`config.mk`:
```
export PLATFORM = asap7
export DESIGN_NAME = timer_scheduler
export DESIGN_NICKNAME = d
export VERILOG_FILES = /design/src/rtl/timer_scheduler_pkg.sv /design/src/rtl/timer_scheduler_tick_gen.sv /design/src/rtl/timer_scheduler.sv
export SDC_FILE = /design/constraint.sdc
export NUM_CORES = 1
export LEC_CHECK = 0
export ABC_CLOCK_PERIOD_IN_PS = 650
export BUFFER_PORTS_ARGS = -buffer_cell BUFx3_ASAP7_75t_R
export CORE_AREA = 1 1 16.8 13.1
export CORNER = WC
export DETAILED_ROUTE_END_ITERATION = 8
export DIE_AREA = 0 0 17.8 14.1
export PLACE_DENSITY = 0.89
export SLEW_MARGIN = 20
export SYNTH_ARGS = -nofsm -noshare
export SYNTH_HDL_FRONTEND = slang
export SYNTH_SLANG_ARGS = --single-unit
```
`constraint.sdc`:
```
# times in ps, capacitances in fF
create_clock -name clk_in -period 650 [get_ports clk_in]
set_clock_uncertainty 10 [all_clocks]
set_input_delay 97.5 -clock clk_in [delete_from_list [all_inputs] [get_ports clk_in]]
set_output_delay 97.5 -clock clk_in [all_outputs]
set_load 5 [all_outputs]
```
`src/rtl/timer_scheduler_pkg.sv`:
```
// Shared defaults, channel state encoding and the width helper for the timer scheduler.
package timer_scheduler_pkg;

  localparam int unsigned DEF_DIV = 100;
  localparam int          DEF_NCH = 4;
  localparam int          DEF_CW  = 16;

  typedef enum logic {
    ST_IDLE = 1'b0,
    ST_RUN  = 1'b1
  } ch_state_t;

  // ceil(log2(n)) with a floor of 1 so a single-channel build still has a select bit
  function automatic int clog2_min1(input int n);
    int r;
    r = 0;
    for (int i = 0; i < 31; i++) begin
      if ((1 << i) < n) r = i + 1;
    end
    return (r < 1) ? 1 : r;
  endfunction

endpackage

```
`src/rtl/timer_scheduler_tick_gen.sv`:
```
// Prescaler: counts enabled clk_in cycles 0..DIV-1 and emits a registered one-cycle tick on wrap.
// Tick is high in the cycle after the count==DIV-1 edge; enable low holds the count and forces tick low.
module tick_gen
  import timer_scheduler_pkg::*;
#(
  parameter int unsigned DIV = DEF_DIV
) (
  input  logic clk_in,
  input  logic reset,
  input  logic enable,
  output logic tick
);

  localparam logic [31:0] LAST = 32'(DIV - 1);

  logic [31:0] cnt;

  always_ff @(posedge clk_in or posedge reset) begin
    if (reset) begin
      cnt  <= '0;
      tick <= 1'b0;
    end else if (enable) begin
      if (cnt == LAST) begin
        cnt  <= '0;
        tick <= 1'b1;
      end else begin
        cnt  <= cnt + 32'd1;
        tick <= 1'b0;
      end
    end else begin
      tick <= 1'b0;
    end
  end

endmodule

```
`src/rtl/timer_scheduler.sv`:
```
// NCH independent tick-based countdown channels sharing one prescaler; start/cancel take effect on the sampling edge.
// expired/any_expired are registered one-cycle pulses; rd_val is a combinational mux of channel counts.
module timer_scheduler
  import timer_scheduler_pkg::*;
#(
  parameter int unsigned DIV = DEF_DIV,
  parameter int          NCH = DEF_NCH,
  parameter int          CW  = DEF_CW,
  localparam int         SW  = clog2_min1(NCH)
) (
  input  logic                clk_in,
  input  logic                reset,
  input  logic                enable,
  input  logic [NCH-1:0]      start,
  input  logic [NCH-1:0]      cancel,
  input  logic [NCH*CW-1:0]   load_val,
  output logic [NCH-1:0]      busy,
  output logic [NCH-1:0]      expired,
  output logic                any_expired,
  output logic                tick,
  input  logic [SW-1:0]       rd_sel,
  output logic [CW-1:0]       rd_val
);

  logic [NCH-1:0]    exp_nxt;
  logic [NCH*CW-1:0] cnt_flat;

  tick_gen #(.DIV(DIV)) u_tick_gen (
    .clk_in (clk_in),
    .reset  (reset),
    .enable (enable),
    .tick   (tick)
  );

  for (genvar i = 0; i < NCH; i++) begin : g_ch
    ch_state_t     state_q, state_d;
    logic [CW-1:0] cnt_q, cnt_d, ld;
    logic          exp_q, exp_d;

    assign ld = load_val[i*CW +: CW];

    // Priority: cancel, then start (load or immediate expiry), then tick-driven countdown.
    always_comb begin
      state_d = state_q;
      cnt_d   = cnt_q;
      exp_d   = 1'b0;
      if (cancel[i]) begin
        state_d = ST_IDLE;
        cnt_d   = '0;
      end else if (start[i]) begin
        if (ld != '0) begin
          state_d = ST_RUN;
          cnt_d   = ld;
        end else begin
          state_d = ST_IDLE;
          cnt_d   = '0;
          exp_d   = 1'b1;
        end
      end else if (state_q == ST_RUN && tick && enable) begin
        if (cnt_q == CW'(1)) begin
          state_d = ST_IDLE;
          cnt_d   = '0;
          exp_d   = 1'b1;
        end else begin
          cnt_d = cnt_q - CW'(1);
        end
      end
    end

    always_ff @(posedge clk_in or posedge reset) begin
      if (reset) begin
        state_q <= ST_IDLE;
        cnt_q   <= '0;
        exp_q   <= 1'b0;
      end else begin
        state_q <= state_d;
        cnt_q   <= cnt_d;
        exp_q   <= exp_d;
      end
    end

    assign busy[i]               = (state_q == ST_RUN);
    assign expired[i]            = exp_q;
    assign exp_nxt[i]            = exp_d;
    assign cnt_flat[i*CW +: CW]  = cnt_q;
  end

  always_ff @(posedge clk_in or posedge reset) begin
    if (reset) any_expired <= 1'b0;
    else       any_expired <= |exp_nxt;
  end

  always_comb begin
    rd_val = '0;
    for (int k = 0; k < NCH; k++) begin
      if (SW'(k) == rd_sel) rd_val = cnt_flat[k*CW +: CW];
    end
  end

endmodule

```
# Word-level counts from Yosys, hierarchy flattened
# Index checks and enable logic that the tools add are counted.
# word_totals
register_bits	106
inputBits	77
output_inout_bits	26
wordCells	121
# op_classes
addsub	5
n_eq_ne	8
mux	67
reduce_logical	26
# op_table
op	n
2-to-1 mux 16 bit	24
== test 16 x 1 -> 1 bit, second input constant	4
nonzero test 16 bit	4
subtractor 16 x 1 -> 16 bit, second input constant	4
2-to-1 mux 1 bit	42
adder 32 x 1 -> 32 bit, second input constant	1
== test 32 x 7 -> 1 bit, second input constant	1
2-to-1 mux 32 bit	1
nonzero test 3 bit	8
logical AND 1 bit	8
AND reduction 2 bit	4
== test 2 bit, first input constant	2
OR reduction 4 bit	1
== test 1 x 2 -> 1 bit, first input constant	1
logical NOT 2 bit	1

# Longest topological paths before layout
# Gate-level depths: netlist (run 1).
# logic_depth
word_depth	6
mapped_depth	8
mapped_depth_nobuf	5

# Modules after synthesis
# Synthesis (run 1) repeated with hierarchy kept, for this count alone.
# unflattened
cells_unflattened	829
hier_area_um2	111.435
# modules_own_cells
module	instances	cells_each	area_each_um2
timer_scheduler	1	680	85.964
tick_gen	1	149	25.471

# Worst setup path after synthesis (run 1)
# OpenSTA, ideal clock, no wires.
# synth_path
path_kind	register to register
start	register u_tick_gen.cnt[5]
end	register u_tick_gen.cnt[30]
arrival_time_ps	468.1
t_required_ps	605.8
path_slack_ps	137.7
path_stages_with_launch	7
path_buffers	1
period_less_slack_ps	512.3
cell_sequence	DFFASRHQNx1 BUFx6f OR4x1 OR5x1 OR3x1 OR5x1 XOR2x2
# synth_via
elab_chain_len	2
# synth_lines
item	line	text
from (decl)	timer_scheduler_tick_gen.sv:16	logic [31:0] cnt;
from (signal assigned)	timer_scheduler_tick_gen.sv:27	cnt <= cnt + 32'd1;
adder 32 x 1 -> 32 bit / == test 32 x 7 -> 1 bit (equally long branches)	timer_scheduler_tick_gen.sv:27, timer_scheduler_tick_gen.sv:23	
2-to-1 mux 32 bit *	timer_scheduler_tick_gen.sv:23	if (cnt == LAST) begin
# Every way passes the cells marked *; elsewhere a longest branch is shown, timed or not.
# A chain may end at the register's enable or synchronous reset.

# Worst setup path in the final report (run 1)
# layout_path
start	register u_tick_gen.cnt[6]
end	register u_tick_gen.cnt[30]
# The elaborated chain is that of the path after synthesis.

==> results of run 1 <==
-- flip-flops by register name, indices dropped and copies added (netlist names) --
| signal | cells |
|---|---|
| u_tick_gen.cnt | 32 |
| g_ch.state_q | 4 |
| g_ch.cnt_q | 64 |
| any_expired | 1 |
| g_ch.exp_q | 4 |
| u_tick_gen.tick | 1 |
-- synth_stat cells (18+ instances only) --
library cell	instances	area (um^2)
AND5x1	18	2.10
AOI21x1	23	2.68
AND2x2	41	3.59
OA211x2	31	3.62
OA21x2	25	2.55
NOR2x1	27	2.36
AND4x1	42	4.29
NAND2x1	52	4.55
AO21x1	87	7.61
XOR2x2	23	3.69
OR3x1	28	2.45
OR5x1	20	2.33
OR4x1	18	1.84
INVx1	81	3.54
AO32x1	28	3.27
BUFx2	71	5.18
DFFASRHQNx1	106	40.2
AND3x1	46	4.02
-- per-stage QoR --
stage / cells / util (%)
final: 1074 / 64.7
after global routing: 1074 / 64.7
after CTS: 1074 / 64.7
after global placement: 1055 / 63.5
after floorplan: 932 / -
after detailed placement: 1055 / 63.5
-- worst register-to-register path: cells and delay by family (launching register included) --
family,cells,stage delay (ps)
xor gates and xnor gates,1,53
DFF,1,144
and+or+nand+nor,4,324
-- where the power goes --
group / leakage (nW) / internal (mW) / switching, mW
Sequential: 228 / 0.128 / 0.0230
Clock: 31.4 / 0.0329 / 0.0534
Combinational: 917 / 0.0599 / 0.0600
Total: 1180 / 0.221 / 0.136
-- what timing repair did --
| action | in CTS | in global routing |
|---|---|---|
| setup endpoints to repair | 0 | 0 |
| endpoints found under the hold margin | 7 | 0 |
| hold buffers | 3 | 0 |
-- layer usage --
layer / up-vias / GRT usage, % / wire length (um)
M1: 3164 / - / -
M2: 4674 / 29.3 / 821
M3: 887 / 22.6 / 1160
M4: 83 / 3.38 / 407
M5: 4 / 2.87 / 81
M6: 0 / 0 / 5
M7: - / 0 / 0
-- logic make-up after synthesis --
kind of cell           after synthesis
buffers and inverters              154
flip-flops                         106
XOR/XNOR                            36
other                                1
AO/OA/AOI/OAI                      216
AND/OR/NAND/NOR                    314
-- path summary, 6_finish.rpt --
kind,end,slack [ps],cells after the start
worst max-delay path,u_tick_gen.cnt[30],87,5
worst min-delay path,g_ch[0].cnt_q[15],3,2
worst max register to register,u_tick_gen.cnt[30],87,5
worst min register to register,u_tick_gen.cnt[31],103,1
max in group asynchronous,u_tick_gen.cnt[4],432,3
min in group asynchronous,g_ch[2].exp_q,20,2
-- area by class of cell --
class,instances,area share [%]
clock buffer,11,1.07
clock inverter,5,0.602
inverter,81,2.96
multi-input combinational,566,48.2
sequential,106,33.2
tap,88,2.12
tie,106,3.83
timing repair buffer,111,8.02
==> metrics.txt, run 1 <==
Pre-antenna DRT Iters 4; area of the mapped netlist 108 um^2; synthesis-stage register bit count 106; fmax 1780 MHz; wire length per cell 2.30 um; worst slew pin tran 230 ps; worst stage delay on the critical path 144 ps; slowest cell on the critical path DFFASRHQNx1; CP Cell Sequence OR4x1 -> OR5x1 -> OR3x1 -> OR5x1 -> XOR2x2; worst skew pair latency 104 ps; final setup TNS 0 ps; Clock Tree Buf Depth 2; Setup CP Type reg -> reg; Syn Inst Count 827; Die ar. 251 um^2; first-pass GRT wire length 3860 um; most common cell type on the critical path OR5x1; die height 14.1 um; hold slack final 3.25 ps; Final Hold Viols 0; max cap viols 0; CTS root buffer BUFx4; CTS H-tree lvls 3; Setup WS post-layout 87.4 ps; Worst Path Max Fanout 8; Initial Utilization 57.5%; Lkg Pwr 1180 nW; slew margin rel. 28.2%; status finished clean; crit path launch type flip-flop; CTS tree done; syn_area_per_cell 0.130 um^2; Iteration-0 DRC Markers 312; Synth Flop Type DFFASRHQNx1; Final min period 563 ps; DR vias 8812; gpl congestion 0.626; die width 17.8 um; post-synthesis adder-cell area fraction 0%; simple logic cell fraction of the synthesized area 27.7%; CP top delay family simple AND/OR/NAND/NOR gates; DP Area 119 um^2; Async S/R FF share, synth 100%; post-synth cell types 29; area taken by multi-input logic gates 58.5 um^2; hold crit path type in -> reg; vias in the first global route 7770; HPWL Detailed 1890 um; Area growth, synth to finish 12.5%; commonest cells after routing, fill and taps aside DFFASRHQNx1, TIEHIx1, BUFx3; Final Cycle Share 86.5%; n_diodes 0; total power 0.359 mW; buffers added on ports 102; main combinational cell family by area after synthesis simple AND/OR/NAND/NOR gates; Filler Cells Inserted 954; RSZ-0062 raised after global routing no; Clock transition at path regs 51 ps; Routed WL 2470 um; Final ANT Viol Nets 0; number of setup buffers added after CTS 0; worst path buffer plus inverter count 0; final instance area 121 um^2; PwrDens 2960 nW/um^2; clock buffer count from CTS 9; core area 187 um^2; vias per std cell 8.20; GRT Residual Overflow 0; compound-gate portion of the synthesized area 21.2%; num rows 44; maximum vdd drop 1360 uV; DP Worst Slack 98.1 ps; final setup vio count 0; worst reg2reg startpoint u_tick_gen.cnt[6]; I/O pins 103; yosys warns 1; crit path DAT 625 ps; share of layout cells above drive strength 1 28.5%; CP required 712 ps; post-cts sizing count 0; sequential cell area 40.2 um^2; Hold Crit Start cancel[0]; Nets 1058; clock sinks 106; max-slew violations 0; Remaining DRCs 0; CP endpoint kind flip-flop; largest net degree at the start of global routing 63; XOR/XNOR Fraction of Synth Area 5.36%; sequential share of the synthesized area 37.3%; crit path from u_tick_gen.cnt[6]; GRT Total Usage 11.9%
Power figures use the tool's default switching activity.
==> run 2, diff against run 1 <==
--- a/config.mk
+++ b/config.mk
@@ -5,7 +5,7 @@
 export SDC_FILE = /design/constraint.sdc
 export NUM_CORES = 1
 export LEC_CHECK = 0
-export ABC_CLOCK_PERIOD_IN_PS = 650
+export ABC_CLOCK_PERIOD_IN_PS = 620
 export BUFFER_PORTS_ARGS = -buffer_cell BUFx3_ASAP7_75t_R
 export CORE_AREA = 1 1 16.8 13.1
 export CORNER = WC
==> constraint.sdc (replaced) <==
# times in ps, capacitances in fF
create_clock -name clk_in -period 620 [get_ports clk_in]
set_clock_uncertainty 10 [all_clocks]
set_input_delay 93 -clock clk_in [delete_from_list [all_inputs] [get_ports clk_in]]
set_output_delay 93 -clock clk_in [all_outputs]
set_load 5 [all_outputs]
==> metrics.txt, run 2 (synthesized netlist as in run 1, its figures left out) <==
DP Area 119 um^2 (+0.17%); slew margin rel. 39.9% (+12 points); share of layout cells above drive strength 1 29.3% (+0.79 points); Clock Tree Buf Depth 2 (unchanged); vias in the first global route 7612 (-2.0%); Final Hold Viols 0 (unchanged); clock share of power 22.5% (-1.6 points); R2R Path End u_tick_gen.cnt[30]; HPWL Detailed 1880 um (-0.12%); num rows 44 (unchanged); Final Cycle Share 88.2% (+1.6 points); vias per std cell 8.19 (-0.21%); Lkg Pwr 1190 nW (+1.5%); wire length per cell 2.27 um (-1.3%); Internal 0.226 mW (+2.2%); Hold Crit Start load_val[10]; CP endpoint kind flip-flop; Pre-antenna DRT Iters 4 (unchanged); crit path DAT 611 ps (-14 ps); worst slew pin tran 192 ps (-37.5 ps); PwrDens 3040 nW/um^2 (+2.6%); CP required 684 ps (-28 ps); commonest cells after routing, fill and taps aside DFFASRHQNx1, TIEHIx1, BUFx3; Routed WL 2470 um (-0.32%); final setup vio count 0 (unchanged); Filler Cells Inserted 934 (-2.1%); R2R Setup Slk 73 ps (-14 ps); Final ANT Viol Nets 0 (unchanged); biggest regs g_ch.cnt_q x64, u_tick_gen.cnt x32; Remaining DRCs 0 (unchanged); crit path launch type flip-flop; Clock transition at path regs 51 ps (about the same); CTS tree done; maximum vdd drop 1270 uV (-6.2%); Iteration-0 DRC Markers 308 (-1.3%); GRT Total Usage 11.7% (-0.14 points); gpl congestion 0.622 (-0.67%); worst reg2reg startpoint u_tick_gen.cnt[7]; switching power 0.144 mW (+5.6%); die height 14.1 um (unchanged); post-cts sizing count 0 (unchanged); switch share 38.8% (+0.77 points); die width 17.8 um (unchanged); final setup TNS 0 ps (unchanged); final instance area 122 um^2 (+0.87%); crit path from u_tick_gen.cnt[7]; core area 187 um^2 (unchanged); final core utilization 65.3% (+0.56 points); Final min period 547 ps (-15.8 ps); max cap viols 0 (unchanged); hold depth 3 (+1); clock sinks 106 (unchanged); Area growth, synth to finish 13.5%; hold slack final 4.08 ps (+0.826 ps); Logic pwr share 35.2% (+1.5 points); reg2reg path depth 5 (unchanged); buffers added on ports 102 (unchanged); largest net degree at the start of global routing 71 (+13%); max-slew violations 0 (unchanged); I/O pins 103 (unchanged); status finished clean; Setup CP Type reg -> reg; Hold Buf Count CTS 4 (+1); Initial Utilization 57.5% (unchanged); largest reg by FF count g_ch.cnt_q; GRT Residual Overflow 0 (unchanged); RSZ-0062 raised after global routing no; power share of the sequential group 42.3% (about the same); worst skew pair latency 104 ps (about the same); Nets 1069 (+1.0%); number of setup buffers added after CTS 0 (unchanged); first-pass GRT wire length 3810 um (-1.4%); clock buffer count from CTS 9 (unchanged); Die ar. 251 um^2 (unchanged); CTS H-tree lvls 3 (unchanged); fmax 1830 MHz (+2.9%); DR vias 8884 (+0.82%); CTS root buffer BUFx4; Hold Path End g_ch[0].cnt_q[10]; max reg flops 64 (unchanged); hold crit path type in -> reg; n_diodes 0 (unchanged); Worst Path Max Fanout 7 (-1)
## run 2: area by class of cell
class | count | area [um^2] | share of cell area, %
Inverter | 81 | 3.59 | 2.93
Sequential cell | 106 | 40.2 | 32.9
Clock buffer | 10 | 0.991 | 0.811
Multi-Input combinational cell | 566 | 58.5 | 47.8
Clock inverter | 6 | 0.802 | 0.656
Tie cell | 106 | 4.64 | 3.79
Tap cell | 88 | 2.57 | 2.10
Timing Repair Buffer | 122 | 11.0 | 9.01
## run 2: worst max-delay path: stages, from the launching register on
cell and delay [ps]:
DFFASRHQNx1 123, OR5x1 80, OR5x1 108, OR3x1 64, OR5x1 78, XOR2x2 53
## run 2: worst max-delay path by stage
stage / cells after the start / slack, ps / to
2_1_floorplan: 1 / 18 / any_expired
3_3_place_gp: 6 / 82 / u_tick_gen.cnt[17]
3_5_place_dp: 6 / 74 / u_tick_gen.cnt[17]
4_1_cts: 5 / 77 / u_tick_gen.cnt[30]
5_1_grt: 5 / 67 / u_tick_gen.cnt[30]
6_report: 5 / 73 / u_tick_gen.cnt[30]
## run 2: per-stage QoR
step	setup WS [ps]	std cells	power, mW
2_1_floorplan	18.4	932	0.265
6_report	73.2	1085	0.371
5_1_grt	66.9	1085	0.382
3_5_place_dp	73.9	1058	0.287
3_3_place_gp	82.2	1058	0.285
4_1_cts	76.7	1078	0.368
## run 2: power by group through the flow
stage / sequential (mW) / clock (mW) / combinational, mW
final: 0.157 / 0.0835 / 0.131
after global routing: 0.158 / 0.0875 / 0.136
after CTS: 0.156 / 0.0834 / 0.128
after detailed placement: 0.160 / 0 / 0.127
after global placement: 0.159 / 0 / 0.126
after floorplan: 0.156 / 0 / 0.109
## run 2: layer usage
metal	GRT usage, %	routed length (um)	share of wire (%)
M4	4.14	415	17
M5	2.75	75	3.0
M7	0	0	0
M6	0	7	0.28
M2	29.2	827	34
M3	21.5	1140	46
==> run 3, diff against run 2 <==
--- a/config.mk
+++ b/config.mk
@@ -6,12 +6,13 @@
 export NUM_CORES = 1
 export LEC_CHECK = 0
 export ABC_CLOCK_PERIOD_IN_PS = 620
-export BUFFER_PORTS_ARGS = -buffer_cell BUFx3_ASAP7_75t_R
-export CORE_AREA = 1 1 16.8 13.1
+export CORE_AREA = 1 1 16.1 12.6
 export CORNER = WC
 export DETAILED_ROUTE_END_ITERATION = 8
-export DIE_AREA = 0 0 17.8 14.1
-export PLACE_DENSITY = 0.89
+export DIE_AREA = 0 0 17.1 13.6
+export DONT_BUFFER_PORTS = 1
+export PLACE_DENSITY = 0.9
+export SKIP_CTS_REPAIR_TIMING = 1
 export SLEW_MARGIN = 20
 export SYNTH_ARGS = -nofsm -noshare
 export SYNTH_HDL_FRONTEND = slang
==> metrics.txt, run 3 (synthesized netlist as in run 1, its figures left out) <==
status finished clean; CTS tree done; HPWL Detailed 1840 um (-2.4%); crit path DAT 633 ps (+22 ps); RSZ-0062 raised after global routing no; max-slew violations 0 (unchanged); M3 wire len 1090 um (-4.7%); switching power 0.136 mW (-5.4%); Nets 996 (-6.8%); slowest cell on the critical path DFFASRHQNx1; Filler Cells Inserted 836 (-10%); GRT Total Usage 12.4% (+0.67 points); final setup TNS 0 ps (unchanged); wire length per cell 2.46 um (+8.3%); most common cell type on the critical path BUFx2; fmax 1750 MHz (-4.1%); final setup vio count 0 (unchanged); M2 WL 802 um (-3.0%); largest reg by FF count g_ch.cnt_q; die width 17.1 um (-3.9%); worst slew pin tran 205 ps (+13.1 ps); switch share 37.7% (-1.1 points); PwrDens 3150 nW/um^2 (+3.6%); max reg flops 64 (unchanged); crit path launch type flip-flop; Pre-antenna DRT Iters 4 (unchanged); worst reg2reg startpoint u_tick_gen.tick; CP endpoint kind flip-flop; Internal 0.224 mW (-0.68%); worst skew pair latency 104 ps (about the same); first-pass GRT wire length 3710 um (-2.4%); clock buffer count from CTS 9 (unchanged); Remaining DRCs 0 (unchanged); M4 WL 490 um (+18%); Worst Path Max Fanout 11 (+4); Setup CP Type reg -> reg; biggest regs g_ch.cnt_q x64, u_tick_gen.cnt x32; vias per std cell 8.63 (+5.4%); core area 171 um^2 (-8.8%); Die ar. 233 um^2 (-7.3%); max cap viols 0 (unchanged); CTS H-tree lvls 3 (unchanged); DR vias 8696 (-2.1%); I/O pins 103 (unchanged); Iteration-0 DRC Markers 300 (-2.6%); Final Cycle Share 91.9% (+3.8 points); power share of the sequential group 43.2% (+0.9 points); worst stage delay on the critical path 120 ps (-3 ps); Lkg Pwr 1050 nW (-12%); Area growth, synth to finish 6.77%; share of layout cells above drive strength 1 23.7% (-5.6 points); DP Cell Count 951 (-10%); largest net degree at the start of global routing 65 (-8.5%); hold crit path type in -> reg; n_diodes 0 (unchanged); clock share of power 25.2% (+2.7 points); Logic pwr share 31.6% (-3.6 points); Initial Utilization 63.0% (+5.5 points); Finished Layout Cells 1008 (-7.1%); buffers added on ports 0 (-100%); die height 13.6 um (-3.5%); R2R Setup Slk 50 ps (-23 ps); reg2reg path depth 8 (+3); Routed WL 2480 um (+0.57%); Clock Tree Buf Depth 2 (unchanged); hold depth 2 (-1); vias in the first global route 7182 (-5.6%); CTS root buffer BUFx4; Final ANT Viol Nets 0 (unchanged); num rows 42 (-4.5%); commonest cells after routing, fill and taps aside DFFASRHQNx1, TIEHIx1, AO21x1; CP Cell Sequence INVx1 -> AND3x1 -> BUFx2 -> XNOR2x2 -> OA21x2 -> BUFx2 -> NOR2x1 -> BUFx2; Hold Path End g_ch[0].cnt_q[9]; clock sinks 106 (unchanged); Hold Crit Start load_val[9]; GRT Residual Overflow 0 (unchanged); CP required 683 ps (about the same); maximum vdd drop 1490 uV (+17%); R2R Path End g_ch[1].cnt_q[0]; Final Hold Viols 0 (unchanged); Final min period 570 ps (+23.3 ps); slew margin rel. 35.8% (-4.1 points); Clock transition at path regs 50 ps (about the same); gpl congestion 0.608 (-2.2%)
==> run 3: cell count changes in the layout (fill, tap and decap cells not counted), sizes merged <==
cell | previous run | this run
BUF | 132 | 60
INV | 86 | 85
==> run 3: worst max-delay path by stage <==
stage | start | slack, ps | end | cells after the start
floorplan | reset | 18 | any_expired | 1
global placement | u_tick_gen.cnt[0] | 94 | u_tick_gen.cnt[30] | 5
detailed placement | u_tick_gen.cnt[0] | 87 | u_tick_gen.cnt[30] | 5
CTS | u_tick_gen.cnt[0] | 77 | u_tick_gen.cnt[30] | 5
global route | u_tick_gen.tick | 43 | g_ch[1].cnt_q[0] | 8
finish | u_tick_gen.tick | 50 | g_ch[1].cnt_q[0] | 8
==> run 3: power groups by stage <==
stage                     logic (mW)  clock network [mW]  registers (mW)
after floorplan                0.109                   0           0.156
after global placement         0.106                   0           0.159
after detailed placement       0.107                   0           0.159
after CTS                      0.108              0.0909           0.156
after global routing           0.119              0.0949           0.158
final                          0.114              0.0910           0.156
==> run 3: cell type report <==
| class | count | area, um^2 | share of cell area (%) |
|---|---|---|---|
| Tap cell | 84 | 2.45 | 2.13 |
| Sequential cell | 106 | 40.2 | 34.9 |
| Tie cell | 106 | 4.64 | 4.03 |
| Clock inverter | 5 | 0.729 | 0.634 |
| Clock buffer | 11 | 1.30 | 1.13 |
| Multi-Input combinational cell | 566 | 58.5 | 50.8 |
| Timing Repair Buffer | 49 | 3.65 | 3.17 |
| Inverter | 81 | 3.59 | 3.12 |
==> run 3: worst max-delay path: cells and delay by family, from the launching register on <==
kind            cells  cell delay (ps)
flops               1              120
xor+xnor            1               58
simple gates        2              111
buf+inv             4              205
compound gates      1               36
==> run 3: through the flow <==
stage          instance area, um^2  hold WS, ps  utilization, %  power (mW)  setup slack (ps)
2_1_floorplan                  112         71.9               -       0.265              18.4
3_3_place_gp                   110         72.8            64.4       0.265              94.3
3_5_place_dp                   110         73.1            64.4       0.267              86.9
4_1_cts                        112        -46.3            65.6       0.354              76.6
5_1_grt                        115       0.0335            67.3       0.371              42.6
6_report                       115         3.66            67.3       0.362              50.0
==> run 3: layer usage <==
metal | share of wire, % | vias to the layer above | track usage (%)
M1 | - | 3040 | -
M2 | 32 | 4537 | 31.7
M3 | 44 | 1015 | 21.9
M4 | 20 | 104 | 4.30
M5 | 4.0 | 0 | 3.29
M6 | 0 | 0 | 0
M7 | 0 | - | 0
